### src/rtl/imem_load_ctrl.sv
// imem_load_ctrl
//   Streams a program into the instruction memory and then releases the core.
//   The loader offers one 64-bit word per beat. Each accepted word is written
//   to the next memory slot in the cycle after it is accepted. The last word
//   moves the controller through a one-cycle DRAIN state into RUN. In RUN the
//   fetch stage owns the memory address. A beat that would overflow the
//   memory sends the controller to a sticky ERROR state.
//
// Ports
//   clk, rstn        clock and synchronous active-low reset
//   ld_valid/ready   loader handshake; ld_ready is a decode of the state only
//   ld_data, ld_last word offered by the loader, plus end-of-program marker
//   fetch_addr       word index from the fetch stage (used only in RUN)
//   mem_addr/din/we  instruction memory port (byte address, write data, write enable)
//   core_hold        holds the fetch stage until RUN is reached
//   run_start        one-cycle pulse in the first RUN cycle
//   load_err         sticky overflow flag
//   word_count       number of words accepted since reset
module imem_load_ctrl #(
  parameter int DEPTH_LOG2 = 14
) (
  input  logic                  clk,
  input  logic                  rstn,
  input  logic                  ld_valid,
  input  logic [63:0]           ld_data,
  input  logic                  ld_last,
  output logic                  ld_ready,
  input  logic [31:0]           fetch_addr,
  output logic [31:0]           mem_addr,
  output logic [63:0]           mem_din,
  output logic                  mem_we,
  output logic                  core_hold,
  output logic                  run_start,
  output logic                  load_err,
  output logic [DEPTH_LOG2:0]   word_count
);

  typedef enum logic [2:0] {
    S_IDLE,
    S_LOAD,
    S_DRAIN,
    S_RUN,
    S_ERROR
  } state_t;

  // The write pointer equals this value once every memory slot is filled.
  localparam logic [DEPTH_LOG2:0] WPTR_FULL = {1'b1, {DEPTH_LOG2{1'b0}}};

  state_t                state_reg;
  logic [DEPTH_LOG2:0]   wptr_reg;
  logic [31:0]           mem_addr_reg;
  logic [63:0]           mem_din_reg;
  logic                  mem_we_reg;
  logic                  run_start_reg;
  logic                  load_err_reg;
  logic                  accept;

  assign ld_ready = (state_reg == S_IDLE) || (state_reg == S_LOAD);
  assign accept   = ld_valid && ld_ready;

  always_ff @(posedge clk) begin
    if (!rstn) begin
      state_reg     <= S_IDLE;
      wptr_reg      <= '0;
      mem_addr_reg  <= '0;
      mem_din_reg   <= '0;
      mem_we_reg    <= 1'b0;
      run_start_reg <= 1'b0;
      load_err_reg  <= 1'b0;
    end else begin
      // Write strobe and start pulse last exactly one cycle.
      mem_we_reg    <= 1'b0;
      run_start_reg <= 1'b0;
      case (state_reg)
        S_IDLE, S_LOAD: begin
          if (accept) begin
            if (wptr_reg == WPTR_FULL) begin
              // The memory has no free slot. The word is dropped and the
              // pointer is frozen. A final word that arrives here cannot be
              // stored either, so it is also treated as an overflow.
              state_reg    <= S_ERROR;
              load_err_reg <= 1'b1;
            end else begin
              mem_we_reg   <= 1'b1;
              // Shifting the word index left by 3 gives the byte address
              // {wptr[28:0], 3'b000}.
              mem_addr_reg <= 32'(wptr_reg) << 3;
              mem_din_reg  <= ld_data;
              wptr_reg     <= wptr_reg + 1'b1;
              state_reg    <= ld_last ? S_DRAIN : S_LOAD;
            end
          end
        end
        S_DRAIN: begin
          // The final write is issued during this cycle. RUN starts next.
          state_reg     <= S_RUN;
          run_start_reg <= 1'b1;
        end
        default: begin
          // RUN and ERROR are left only through reset.
          state_reg <= state_reg;
        end
      endcase
    end
  end

  // In RUN the fetch stage drives the address directly, unless a write is
  // still in flight. Otherwise the last registered address is held.
  assign mem_addr   = ((state_reg == S_RUN) && !mem_we_reg) ? (fetch_addr << 3)
                                                             : mem_addr_reg;
  assign mem_din    = mem_din_reg;
  assign mem_we     = mem_we_reg;
  assign core_hold  = (state_reg != S_RUN);
  assign run_start  = run_start_reg;
  assign load_err   = load_err_reg;
  assign word_count = wptr_reg;

endmodule

### config.mk
export PLATFORM = ihp-sg13g2
export DESIGN_NAME = imem_load_ctrl
export DESIGN_NICKNAME = d
export VERILOG_FILES = /design/src/rtl/imem_load_ctrl.sv
export SDC_FILE = /design/constraint.sdc
export NUM_CORES = 1
export LEC_CHECK = 0
export ABC_AREA = 1
export BUFFER_PORTS_ARGS = -buffer_cell sg13g2_buf_2
export CAP_MARGIN = 20
export CORE_MARGIN = 35
export CORE_UTILIZATION = 40
export DETAILED_ROUTE_END_ITERATION = 16
export PLACE_DENSITY = 0.71
export SLEW_MARGIN = 5
export SYNTH_ARGS = -nofsm -noshare
export SYNTH_HDL_FRONTEND = slang
export SYNTH_SLANG_ARGS = --single-unit
### constraint.sdc
create_clock -name clk -period 1 [get_ports clk]
set_input_delay 0.1 -clock clk [delete_from_list [all_inputs] [get_ports clk]]
set_output_delay 0.1 -clock clk [all_outputs]
set_load 0.005 [all_outputs]
==> results of run 1 <==
## cell usage after synthesis, drive strengths merged (3+ instances only)
master	n
inv	96
nand3	6
nor3	14
nor2b	18
o21ai	86
mux2	7
nand2	29
nor4	3
dfrbpq	100
nor2	33
a21oi	85
buf	36
## cells by family (layout without fill, tap and decap cells)
group	after synthesis	in the layout	synth area share
AO/OA/AOI/OAI	172	172	0.186
buffers and inverters	132	508	0.108
AND/OR/NAND/NOR	106	106	0.108
flip-flops	100	100	0.582
multiplexers	7	7	0.0151
other	2	103	0.00172
## layer usage
layer	track usage	up-vias
Metal1	-	2601
Metal2	0.200	2211
Metal3	0.106	102
Metal4	0	0
Metal5	0	-
## report_power, final
group | internal [mW] | switching, mW
Combinational | 0.972 | 0.674
Sequential | 5.77 | 0.0956
Clock | 2.43 | 1.25
## repair_timing
| item | in CTS | in global routing |
|---|---|---|
| resized for setup | 107 | 56 |
| setup buffers | 28 | 18 |
| endpoints found under the hold margin | 23 | 1 |
| pin swaps | 27 | 32 |
| cloned | 0 | 0 |
| setup endpoints to repair | 110 | 128 |
| hold buffers | 23 | 1 |
## worst register-to-register path, stage delays in order, from the launching register on
cell      delay, ns
dfrbpq_1       0.18
buf_1          0.07
nor2_2         0.06
and2_2         0.13
nand2_2        0.09
buf_8          0.11
buf_16         0.08
nor2b_2        0.09
nand2_2        0.09
nor2b_2        0.06
nor2_1         0.05
nor3_2         0.07
## metrics by stage
stage,hold WS [ns],utilization,TNS [ns],worst slack (ns),area [sq um]
finish,0.00701,0.733,-20.00,-0.322,14900
global route,0.00337,0.733,-29.96,-0.427,14900
CTS,0.000101,0.710,-17.45,-0.336,14400
detailed placement,0.278,0.588,-6.04,-0.144,11900
global placement,0.274,0.588,-2.21,-0.0795,11900
floorplan,0.199,-,-0.0186,-0.0102,9170
## path summary, 6_finish.rpt
path / depth (start not counted) / slack [ns] / to
max: 7 / -0.32 / mem_addr[10]
max reg2reg: 11 / -0.22 / word_count[6]$_SDFFE_PN0P_
min reg2reg: 2 / 0.29 / mem_din[62]$_SDFFE_PN0P_
min: 3 / 0.007 / mem_din[54]$_SDFFE_PN0P_
## final cells by class
class	count	share of cell area
clock inverter	12	0.00440
clock buffer	17	0.0504
timing repair buffer	383	0.334
sequential	100	0.330
tie	103	0.0503
inverter	96	0.0370
multi-input combinational	285	0.194
==> impl_summary.md, run 1 <==
Min path
The min-delay analysis places its worst path in the category in -> reg. The start point of the worst min-delay path is ld_data[54].

Detailed routing
In the detailed route, the total length drawn on Metal3 is 10800 um. The vias after detailed routing is about 4900. The detail-routed via count per cell is 4.93.

The first-iteration detailed-routing DRC count is 253. Signal routing reaches up to Metal4. The number of DRC violations after detailed routing is 0.

The pre-antenna-repair detailed-routing pass consisted of 4 iterations. For this block, wires on Metal2 add up to about 16000 um. Dividing the detail-routed wire length by the instance count gives between 20 and 30 um. After detailed routing, the Metal4 layer carries slightly above 800 um of wire. The detail route stage leaves a number of antenna-violating nets equal to 0. Wires add up to 27500 um.

Timing
Setup repair after global routing could not meet its margin everywhere. The final worst-path cycle share is 1.32. The largest clock skew in the final design is between 0.005 and 0.006 ns. For the pin with the worst max-slew slack, the measured transition is approximately 0.22 ns. The final worst setup slack is -0.322 ns. The number of max-fanout violations in the final report is 1.

Based on the critical path, the design can be clocked at up to ~760 MHz. The final-report hold violation count came to 0. The worst slew margin relative to its limit is 0.911.

The final count of negative-setup-slack endpoints is 126. The shortest period the worst path allows is 1.32 ns. The number of max-slew violations in the final report was 0.

Worst setup path
The critical path contains buffers and inverters numbering 4 combined. The type of destination of the critical path is an output port. Traced cell by cell, the critical path runs through buf_2 -> nand3_1 -> nor2_2 -> buf_1 -> buf_2 -> mux2_1 -> buf_2. The cell with the largest stage delay on the worst path is dfrbpq_1.

The critical path starts at state_reg[1]$_SDFFE_PN0P_. At the worst endpoint, the required time is around 0.9 ns. The startpoint type of the worst setup path is a flip-flop. The largest single stage delay on the critical path is 0.18 ns. The gate family responsible for the most delay along the worst path is buffers and inverters. The launch instance of the worst register-to-register path is state_reg[1]$_SDFFE_PN0P_.

In this design, the critical path's most frequently occurring cell is buf_2. The arrival time of the worst setup path is around 1.2 ns. The class of the most critical setup path is reg -> out. The highest net fanout along the worst path is 4.

Synthesis
Counting flops and latches in the post-synthesis netlist gives 100. The share of Yosys cell area claimed by the top area cell type is 0.582. For this run, the number of Yosys warnings is 1. The commonest register cell after synthesis is dfrbpq_1.

Synthesis handed over a netlist of between 500 and 600 instances. The largest area contributor in the synthesized netlist is dfrbpq_1. For this run, the register share of the synthesized area comes to 0.582. The number of distinct library cells after synthesis is 26. After synthesis, the cell types taking the most area are dfrbpq_1, o21ai_1, a21oi_1.

The post-synthesis area per instance is ~16 sq um. The mapped netlist covers roughly 8400 sq um.

Placed design
The placed cell count is approximately 900. Port buffering added 209 buffers. Routability-driven placement finished with a final weighted congestion of about 0.6. The post-detailed-placement half-perimeter wirelength is around 21000 um.

Clocking
The clock slew at the register clock pins of the worst setup and hold paths is 0.03 ns. The cell chosen for the clock root is buf_8. The number of levels the H-tree was split into is 4. The clock net sink count is 100. TritonCTS built the clock tree. The clock latency on the worst-skew pair is roughly 0.30 ns. Buffers inserted during clock tree synthesis total 17.

In this run the deepest clock path goes through 2 buffers.

GRT
The wire length of the first global-routing pass is around 37000 um. The sum of overflow across all layers after global routing is 0. The number of global-route vias before repair came to between 4000 and 5000. Entering global routing, the biggest net connects 17 pins. In the global route stage, overall resource usage came out at 0.0738. The number of antenna violations at the first check in global routing was 0.

Cells and area
The library cells used most frequently in the layout, excluding fill and tap cells, are buf_2, inv_1, tiehi, dfrbpq_1, o21ai_1. The synthesis-to-finish area growth is 76.5%. The flip-flop count of the largest register after layout is 64.

The share of cells above drive strength 1 is 0.382. Excluding fillers, the count of instances in the completed layout stands at 996. The most frequent standard cell in the layout excluding fill and tap cells is buf_2.

The area of combinational cells with multiple inputs is 2880 sq um. The sequential cell area in the final layout is between 4000 and 5000 sq um. The repair_antennas step left the layout with diodes totalling 0. The number of fill cells in the layout is between 800 and 900. The total number of nets in the final design is ~1100.

Power
The completed layout was analyzed and its total power is approximately 11 mW. The maximum vdd ir drop is 7.67 mV. The standby leakage power is about 500 nW. The total power density per cell area is ~750 nW/um^2.

Run status
The run finished, with violations left. The final reports fail on max-fanout violations, negative setup slack.

Floorplan
For this configuration, the core starts out at a cell density of 0.415. The number of well taps is 0. The die area is 46300 sq um. The die is about 220 um tall.

After floorplanning, the core was divided into 37 placement rows. Measured along the x axis, the die boundary spans between 200 and 250 um. The placeable core region is 20300 sq um. In this run the count of I/O pins placed on the die edge is about 220.

Run
The number of maximum-capacitance constraint violations is 0.
Power figures use the tool's default switching activity.
==> run 2, diff against run 1 <==
- CTS_BUF_LIST: unset -> sg13g2_buf_4
- SLEW_MARGIN: 5 -> 20
==> run 2 against run 1 <==
Against the previous run:
- die area unchanged
- sequential power about the same
- clock power down 56%
- largest power group unchanged
- sequential share of layout area down 0.42 points
- the flow still finishes with violations (max-fanout violations, negative setup slack)
- utilization up 1.1 points
- critical endpoint is now mem_addr[27]
- final cell count up 3.1%
- flip-flop and latch count unchanged
==> impl_summary.md, run 2 (synthesized netlist as in run 1, its figures left out) <==
Detailed routing
The routed wire length is 28900 um (+5.2%). The number of DRC violations after detailed routing is 0 (unchanged). The vias after detailed routing is 5109 (+4.0%). The number of iterations in the first detailed-routing pass was 4 (unchanged). The first-iteration detailed-routing DRC count came to 370 (+46%). The wire length per cell after detailed routing was 28.2 um (+2.0%). The detail-routed via count per cell came to 4.97 (+0.83%).

The number of nets with antenna violations after routing is 0 (unchanged).

Floorplan
The number of well taps is 0 (unchanged). The die span in x is 215 um (unchanged). The placeable core region was 20300 sq um (unchanged). The number of placement rows is 37 (unchanged). The die area is 46300 sq um (unchanged). The height of the die is 215 um (unchanged). The I/O pin count is 216 (unchanged). The starting density of the core is 0.415 (unchanged).

Timing
The final count of negative-setup-slack endpoints is 124 (-1.6%). The actual slew at the worst max-slew pin is 0.226 ns (+0.00428 ns). Setup repair after global routing could not meet its margin everywhere.

The number of max-fanout violations in the final report is 1 (unchanged). The highest achievable clock rate was 742 MHz (-1.9%). The final worst setup slack is -0.348 ns (-0.0261 ns). The worst slew margin relative to its limit is 0.910 (-0.00171). The final worst-path cycle share came to 1.35 (+0.0261). The shortest period the worst path allows is 1.35 ns (+0.0261 ns). The number of max-slew violations in the final report is 0 (unchanged). The largest clock skew in the final design was 0.00917 ns (+0.00389 ns). The final-report hold violation count is 0 (unchanged).

GRT
The number of global-route vias before repair was 4898 (+0.29%). The sum of overflow across all layers after global routing was 0 (unchanged). The Metal2 usage is 0.199 (-0.000949).

The routing layer with the top usage in global route is Metal2. The largest net degree at the start of global routing came to 17 (unchanged). The overall routing resource usage is 0.0745 (+0.000694). The number of antenna violations at the first check in global routing is 0 (unchanged).

The Metal4 usage came to 0 (unchanged). The wire length of the first global-routing pass is 37600 um (+1.2%). The Metal3 usage in global routing came to 0.109 (+0.00323).

Cells and area
The number of fill cells in the layout is 851 (-1.8%). The library cell used most frequently in the layout, excluding fill and tap cells, is buf_2. The library cells used most frequently in the layout, excluding fill and tap cells, are buf_2, inv_1, tiehi, dfrbpq_1, o21ai_1. The sequential cell area in the final layout is 4910 sq um (+0.15%). From synthesis to final layout, the design area changed by 79.0%.

The total number of nets in the final design is 1117 (+2.9%). The total non-filler cell area in the finished layout was 15100 sq um (+1.4%). The area of combinational cells with multiple inputs is 2980 sq um (+3.4%). The share of cells above drive strength 1 is 0.405 (+0.0235).

The flip-flop count of the largest register after layout is 64 (unchanged). The antenna diode count is 0 (unchanged).

Worst setup path
The number of cells on the worst reg-to-reg path came to 11 (unchanged). The capture instance of the worst register-to-register path is mem_din[30]$_SDFFE_PN0P_. In this run the critical register-to-register path is launched from state_reg[2]$_SDFFE_PN0P_. The highest net fanout along the worst path came to 6 (+2). The startpoint type of the worst setup path is a flip-flop. The required time of the critical path was 0.90 ns (about the same).

STA classifies the critical path endpoint as an output port. The largest stage delay on the critical path is 0.19 ns (about the same). The critical path is of the reg -> out type. The cell with the largest stage delay on the worst path is dfrbpq_2. The arrival time of the worst setup path is 1.25 ns (+0.03 ns). Walking the worst path, the cells encountered are buf_2 -> nand3_1 -> nor2_2 -> buf_1 -> inv_4 -> buf_8 -> nor2b_1 -> buf_2.

The most prevalent standard cell on the critical path is buf_2. The reg2reg setup slack is -0.25 ns (-0.03 ns).

Run status
The final reports fail on max-fanout violations, negative setup slack. The flow ran to the end, but the final reports show violations.

Min path
The start point of the worst min-delay path is ld_data[2]. The class of the tightest hold or removal check is in -> reg. The number of instances on the worst hold path is 3 (unchanged).

The endpoint of the worst hold path is mem_din[2]$_SDFFE_PN0P_.

Placed design
The post-detailed-placement half-perimeter wirelength is 21100 um (unchanged). The routability congestion estimate from global placement was 0.590 (unchanged). The instance area at placement is 11900 sq um (unchanged). The count of input and output buffers is 209 (unchanged).

Clocking
The number of buffers created by CTS is 17 (unchanged). The maximum clock insertion buffer count came to 2 (unchanged). The TritonCTS clock tree is done. The clock latency on the worst-skew pair is 0.29 ns (about the same).

The cell sitting at the root of the clock tree is a buf_4. The clock slew at the register clock pins of the worst setup and hold paths is 0.06 ns (+0.03 ns). The clock net sink count was 100 (unchanged). The number of levels the H-tree was split into is 4 (unchanged).

Power
The standby leakage power is 480 nW (-2.3%). The total power after layout was 9.25 mW (-17%). The total power density per cell area is 614 nW/um^2 (-19%).

The maximum vdd ir drop is 11.7 mV (+53%).

Run
The number of maximum-capacitance constraint violations was 0 (unchanged).
## run 2: per-stage QoR
stage | utilization | instances | TNS [ns] | setup WS (ns) | hold WS, ns
3_3_place_gp | 0.588 | 905 | -2.21 | -0.0795 | 0.274
5_1_grt | 0.743 | 1027 | -33.37 | -0.480 | -0.00357
6_report | 0.743 | 1027 | -23.33 | -0.348 | 0.0217
4_1_cts | 0.688 | 987 | -18.77 | -0.346 | 0.00140
2_1_floorplan | - | 620 | -0.0186 | -0.0102 | 0.199
3_5_place_dp | 0.588 | 906 | -6.04 | -0.144 | 0.278
## run 2: layout make-up
| type | count | area share |
|---|---|---|
| clock buffers | 17 | 0.0164 |
| clock inverters | 12 | 0.00433 |
| inverters | 96 | 0.0366 |
| multi-input cells | 285 | 0.198 |
| flip-flops and latches | 100 | 0.326 |
| tie cells | 103 | 0.0496 |
| repair buffers | 414 | 0.369 |
## run 2: what timing repair did
action / 4_1_cts / 5_1_grt
hold buffers: 27 / 20
setup buffers: 28 / 26
pin swaps: 29 / 43
setup endpoints to repair: 119 / 127
resized for setup: 110 / 92
hold endpoints to repair: 27 / 20
## run 2: worst max-delay path by stage
stage	start	to	slack, ns	cells past startpoint
5_1_grt	state_reg[1]$_SDFFE_PN0P_	mem_addr[27]	-0.48	8
3_3_place_gp	state_reg[2]$_SDFFE_PN0P_	word_count[5]$_SDFFE_PN0P_	-0.08	10
4_1_cts	state_reg[1]$_SDFFE_PN0P_	mem_addr[7]	-0.35	8
2_1_floorplan	state_reg[1]$_SDFFE_PN0P_	word_count[11]$_SDFFE_PN0P_	-0.01	8
3_5_place_dp	state_reg[2]$_SDFFE_PN0P_	word_count[6]$_SDFFE_PN0P_	-0.14	10
6_report	state_reg[1]$_SDFFE_PN0P_	mem_addr[27]	-0.35	8
## run 2: worst max-delay path, delay by kind of cell (launching register included)
| kind | cells | cell delay [ns] |
|---|---|---|
| buf+inv | 5 | 0.43 |
| simple gates | 3 | 0.33 |
| flops | 1 | 0.19 |
## run 2: report_power, final
part / total (mW) / internal, mW / switching [mW]
clock network: 1.61 / 0.660 / 0.951
logic: 1.80 / 1.08 / 0.723
registers: 5.84 / 5.74 / 0.0975
## run 2: routing by layer
metal	wire length, um	share of wire
Metal3	11200	0.39
Metal5	0	0
Metal4	834	0.029
Metal2	17000	0.59
==> run 3, diff against run 2 <==
- CORE_ASPECT_RATIO: unset -> 2
- PLACE_DENSITY: 0.71 -> 0.78
- RECOVER_POWER: unset -> 100
==> run 3 against run 2 <==
Against the previous run:
- clock skew down 0.0021 ns
- the flow still finishes with violations (max-fanout violations, negative setup slack)
- maximum frequency down 2.5%
- sequential power about the same
- final area down 2.1%
- non-clock buffer count up 34
- largest power group unchanged
- critical endpoint is now mem_addr[5]
- count of clock-buffer cells in the layout unchanged
- die area up 2.7%
- via count up 6.6%
- hold slack better by 0.040 ns
==> impl_summary.md, run 3 (synthesized netlist as in run 1, its figures left out) <==
Run status
The run finished, with violations left. The checks that failed: max-fanout violations, negative setup slack.

Min path
The min-delay analysis places its worst path in the category in -> reg. The endpoint of the worst hold path is mem_din[37]$_SDFFE_PN0P_. The number of instances on the worst hold path is 3 (unchanged).

The start point of the worst min-delay path is ld_data[37].

Detailed routing
The number of iterations in the first detailed-routing pass came to 4 (unchanged). The vias after detailed routing is 5444 (+6.6%). The number of nets with antenna violations after routing is 0 (unchanged). The first-iteration detailed-routing DRC count is 443 (+20%). The routed wire length on Metal3 is 10500 um (-6.1%). The detail-routed via count per cell is 5.13 (+3.1%). The wire length per cell after detailed routing is 27.9 um (-0.81%). The number of DRC violations after detailed routing is 0 (unchanged). The post-route Metal2 wirelength is 17500 um (+3.2%). The routed wire length was 29700 um (+2.5%). The length of routed Metal4 wiring is 1670 um (+100%).

GRT
The sum of overflow across all layers after global routing came to 0 (unchanged). The overall routing resource usage is 0.0799 (+0.00541). The wire length of the first global-routing pass came to 40600 um (+8.1%). The number of global-route vias before repair was 5081 (+3.7%).

The number of antenna violations at the first check in global routing is 0 (unchanged). The largest net degree at the start of global routing came to 17 (unchanged).

Worst setup path
The instance count on the critical path is 9 (+1). The cell with the largest stage delay on the worst path is dfrbpq_2. The number of buffers and inverters on the critical path is 5 (unchanged). The class of the most critical setup path is reg -> out. The reg2reg setup slack is -0.23 ns (+0.02 ns). The signal on the critical path passes through buf_8 -> inv_4 -> nand3_1 -> nor2_2 -> buf_8 -> buf_16 -> nand2_2 -> o21ai_1 -> buf_2. The arrival time of the worst setup path is 1.28 ns (+0.03 ns). The gate family responsible for the most delay along the worst path is buffers and inverters. The worst register-to-register path ends at word_count[6]$_SDFFE_PN0P_. The number of cells on the worst reg-to-reg path came to 10 (-1).

The highest net fanout along the worst path is 8 (+2). The startpoint type of the worst setup path is a flip-flop. The largest stage delay on the critical path was 0.20 ns (about the same). The worst setup path is captured at an output port. The required time of the critical path was 0.90 ns (about the same). Among the stages of the critical path, the cell type that occurs most often is buf_8. In this run the critical register-to-register path is launched from state_reg[2]$_SDFFE_PN0P_.

Clocking
The cell chosen for the clock root is buf_4. The clock latency on the worst-skew pair is 0.30 ns (about the same). The clock slew at the register clock pins of the worst setup and hold paths is 0.05 ns (about the same).

The clock net sink count is 100 (unchanged). The number of levels the H-tree was split into is 4 (unchanged). TritonCTS built the clock tree. The maximum clock insertion buffer count is 2 (unchanged). The number of buffers created by CTS is 17 (unchanged).

Cells and area
The flip-flop count of the largest register after layout is 64 (unchanged). Leaving out fill and tap cells, the most frequent cells in the layout are buf_1, buf_2, inv_1, tiehi, dfrbpq_1. The final design utilization is 0.720 (-0.0232). The most frequent standard cell in the layout excluding fill and tap cells is buf_1. The antenna diode count came to 0 (unchanged). The total number of nets in the final design is 1151 (+3.0%).

The area growth from synthesis to layout is 75.2%. The number of fill cells in the layout is 897 (+5.4%). The share of cells above drive strength 1 is 0.287 (-0.118). The total non-filler cell area in the finished layout is 14700 sq um (-2.1%).

Floorplan
The height of the die is 275 um (+28%). The die span in x is 173 um (-20%). The number of well taps is 0 (unchanged). The I/O pin count was 216 (unchanged). The placeable core region is 20500 sq um (+1.0%). The number of placement rows is 53 (+43%).

The starting density of the core is 0.411 (-0.00423). The die area is 47500 sq um (+2.7%).

Timing
The final worst setup slack is -0.383 ns (-0.0348 ns). The actual slew at the worst max-slew pin came to 0.202 ns (-0.0240 ns). Setup repair after global routing could not meet its margin everywhere. The final-report hold violation count is 0 (unchanged). The largest clock skew in the final design is 0.00703 ns (-0.00215 ns).

The shortest period the worst path allows is 1.38 ns (+0.0348 ns). The worst slew margin relative to its limit is 0.919 (+0.00957). The final worst-path cycle share is 1.38 (+0.0348). The number of max-slew violations in the final report is 0 (unchanged).

The number of max-fanout violations in the final report is 1 (unchanged). The final count of negative-setup-slack endpoints is 126 (+1.6%). The highest achievable clock rate is 723 MHz (-2.5%).

Placed design
The instance area at placement is 11900 sq um (-0.12%). The routability congestion estimate from global placement is 0.563 (-4.5%). The post-detailed-placement half-perimeter wirelength is 20900 um (-1.1%). The count of input and output buffers was 209 (unchanged).

Power
The standby leakage power is 498 nW (+3.8%). The maximum vdd ir drop is 6.69 mV (-43%). The total power density per cell area is 611 nW/um^2 (-0.49%).

Run
The number of maximum-capacitance constraint violations was 0 (unchanged).
-- run 3: changes by cell type in the layout (fill, tap and decap cells not counted), moves of 10 or more --
cell	delta
buf_2	-65
buf_16	-12
buf_1	+96
a21oi_2	-10
a21oi_1	+10
dlygate4sd3_1	+17
-- run 3: metrics by stage --
| step | worst slack (ns) | cells | hold slack, ns | setup TNS [ns] | power [mW] |
|---|---|---|---|---|---|
| 3_3_place_gp | -0.0957 | 905 | 0.273 | -5.71 | 6.99 |
| 2_1_floorplan | -0.0102 | 620 | 0.199 | -0.0186 | 6.35 |
| 3_5_place_dp | -0.116 | 906 | 0.276 | -7.88 | 7.02 |
| 6_report | -0.383 | 1061 | 0.0615 | -25.17 | 9.01 |
| 5_1_grt | -0.513 | 1061 | 0.0155 | -37.21 | 9.35 |
| 4_1_cts | -0.375 | 1039 | 0.0000936 | -17.99 | 9.00 |
-- run 3: what timing repair did --
action / 4_1_cts / 5_1_grt
setup endpoints to repair: 126 / 130
hold buffers: 55 / 9
pin swaps: 24 / 17
hold endpoints to repair: 54 / 9
setup buffers: 51 / 19
resized for setup: 114 / 36
-- run 3: worst min-delay path: stages --
cell,delay [ns]
buf_2,0.06
o21ai_1,0.09
a21oi_1,0.05
-- run 3: how the worst max path moves through the flow --
stage / startpoint / to / slack (ns)
3_5_place_dp: word_count[0]$_SDFFE_PN0P_ / mem_din[5]$_SDFFE_PN0P_ / -0.12
5_1_grt: state_reg[2]$_SDFFE_PN0P_ / mem_addr[5] / -0.51
3_3_place_gp: word_count[0]$_SDFFE_PN0P_ / word_count[9]$_SDFFE_PN0P_ / -0.1
4_1_cts: state_reg[2]$_SDFFE_PN0P_ / mem_addr[9] / -0.38
6_report: state_reg[2]$_SDFFE_PN0P_ / mem_addr[5] / -0.38
2_1_floorplan: state_reg[1]$_SDFFE_PN0P_ / word_count[11]$_SDFFE_PN0P_ / -0.01
-- run 3: layer usage --
layer	global-route usage	share of wire
Metal2	0.225	0.59
Metal3	0.102	0.35
Metal4	0.00487	0.056
Metal5	0	0.00061
-- run 3: cell type report --
cell class                      count  area (sq um)  area share
Inverter                           96           555      0.0376
Tie cell                          103           748      0.0507
Clock buffer                       17           247      0.0167
Sequential cell                   100          4900       0.332
Clock inverter                     12          65.3     0.00443
Timing Repair Buffer              448          5370       0.364
Multi-Input combinational cell    285          2860       0.194
-- run 3: where the power goes --
part           total (mW)  switching (mW)  internal [mW]
clock network        1.56           0.903          0.658
logic                1.61           0.685          0.925
registers            5.84          0.0977           5.74
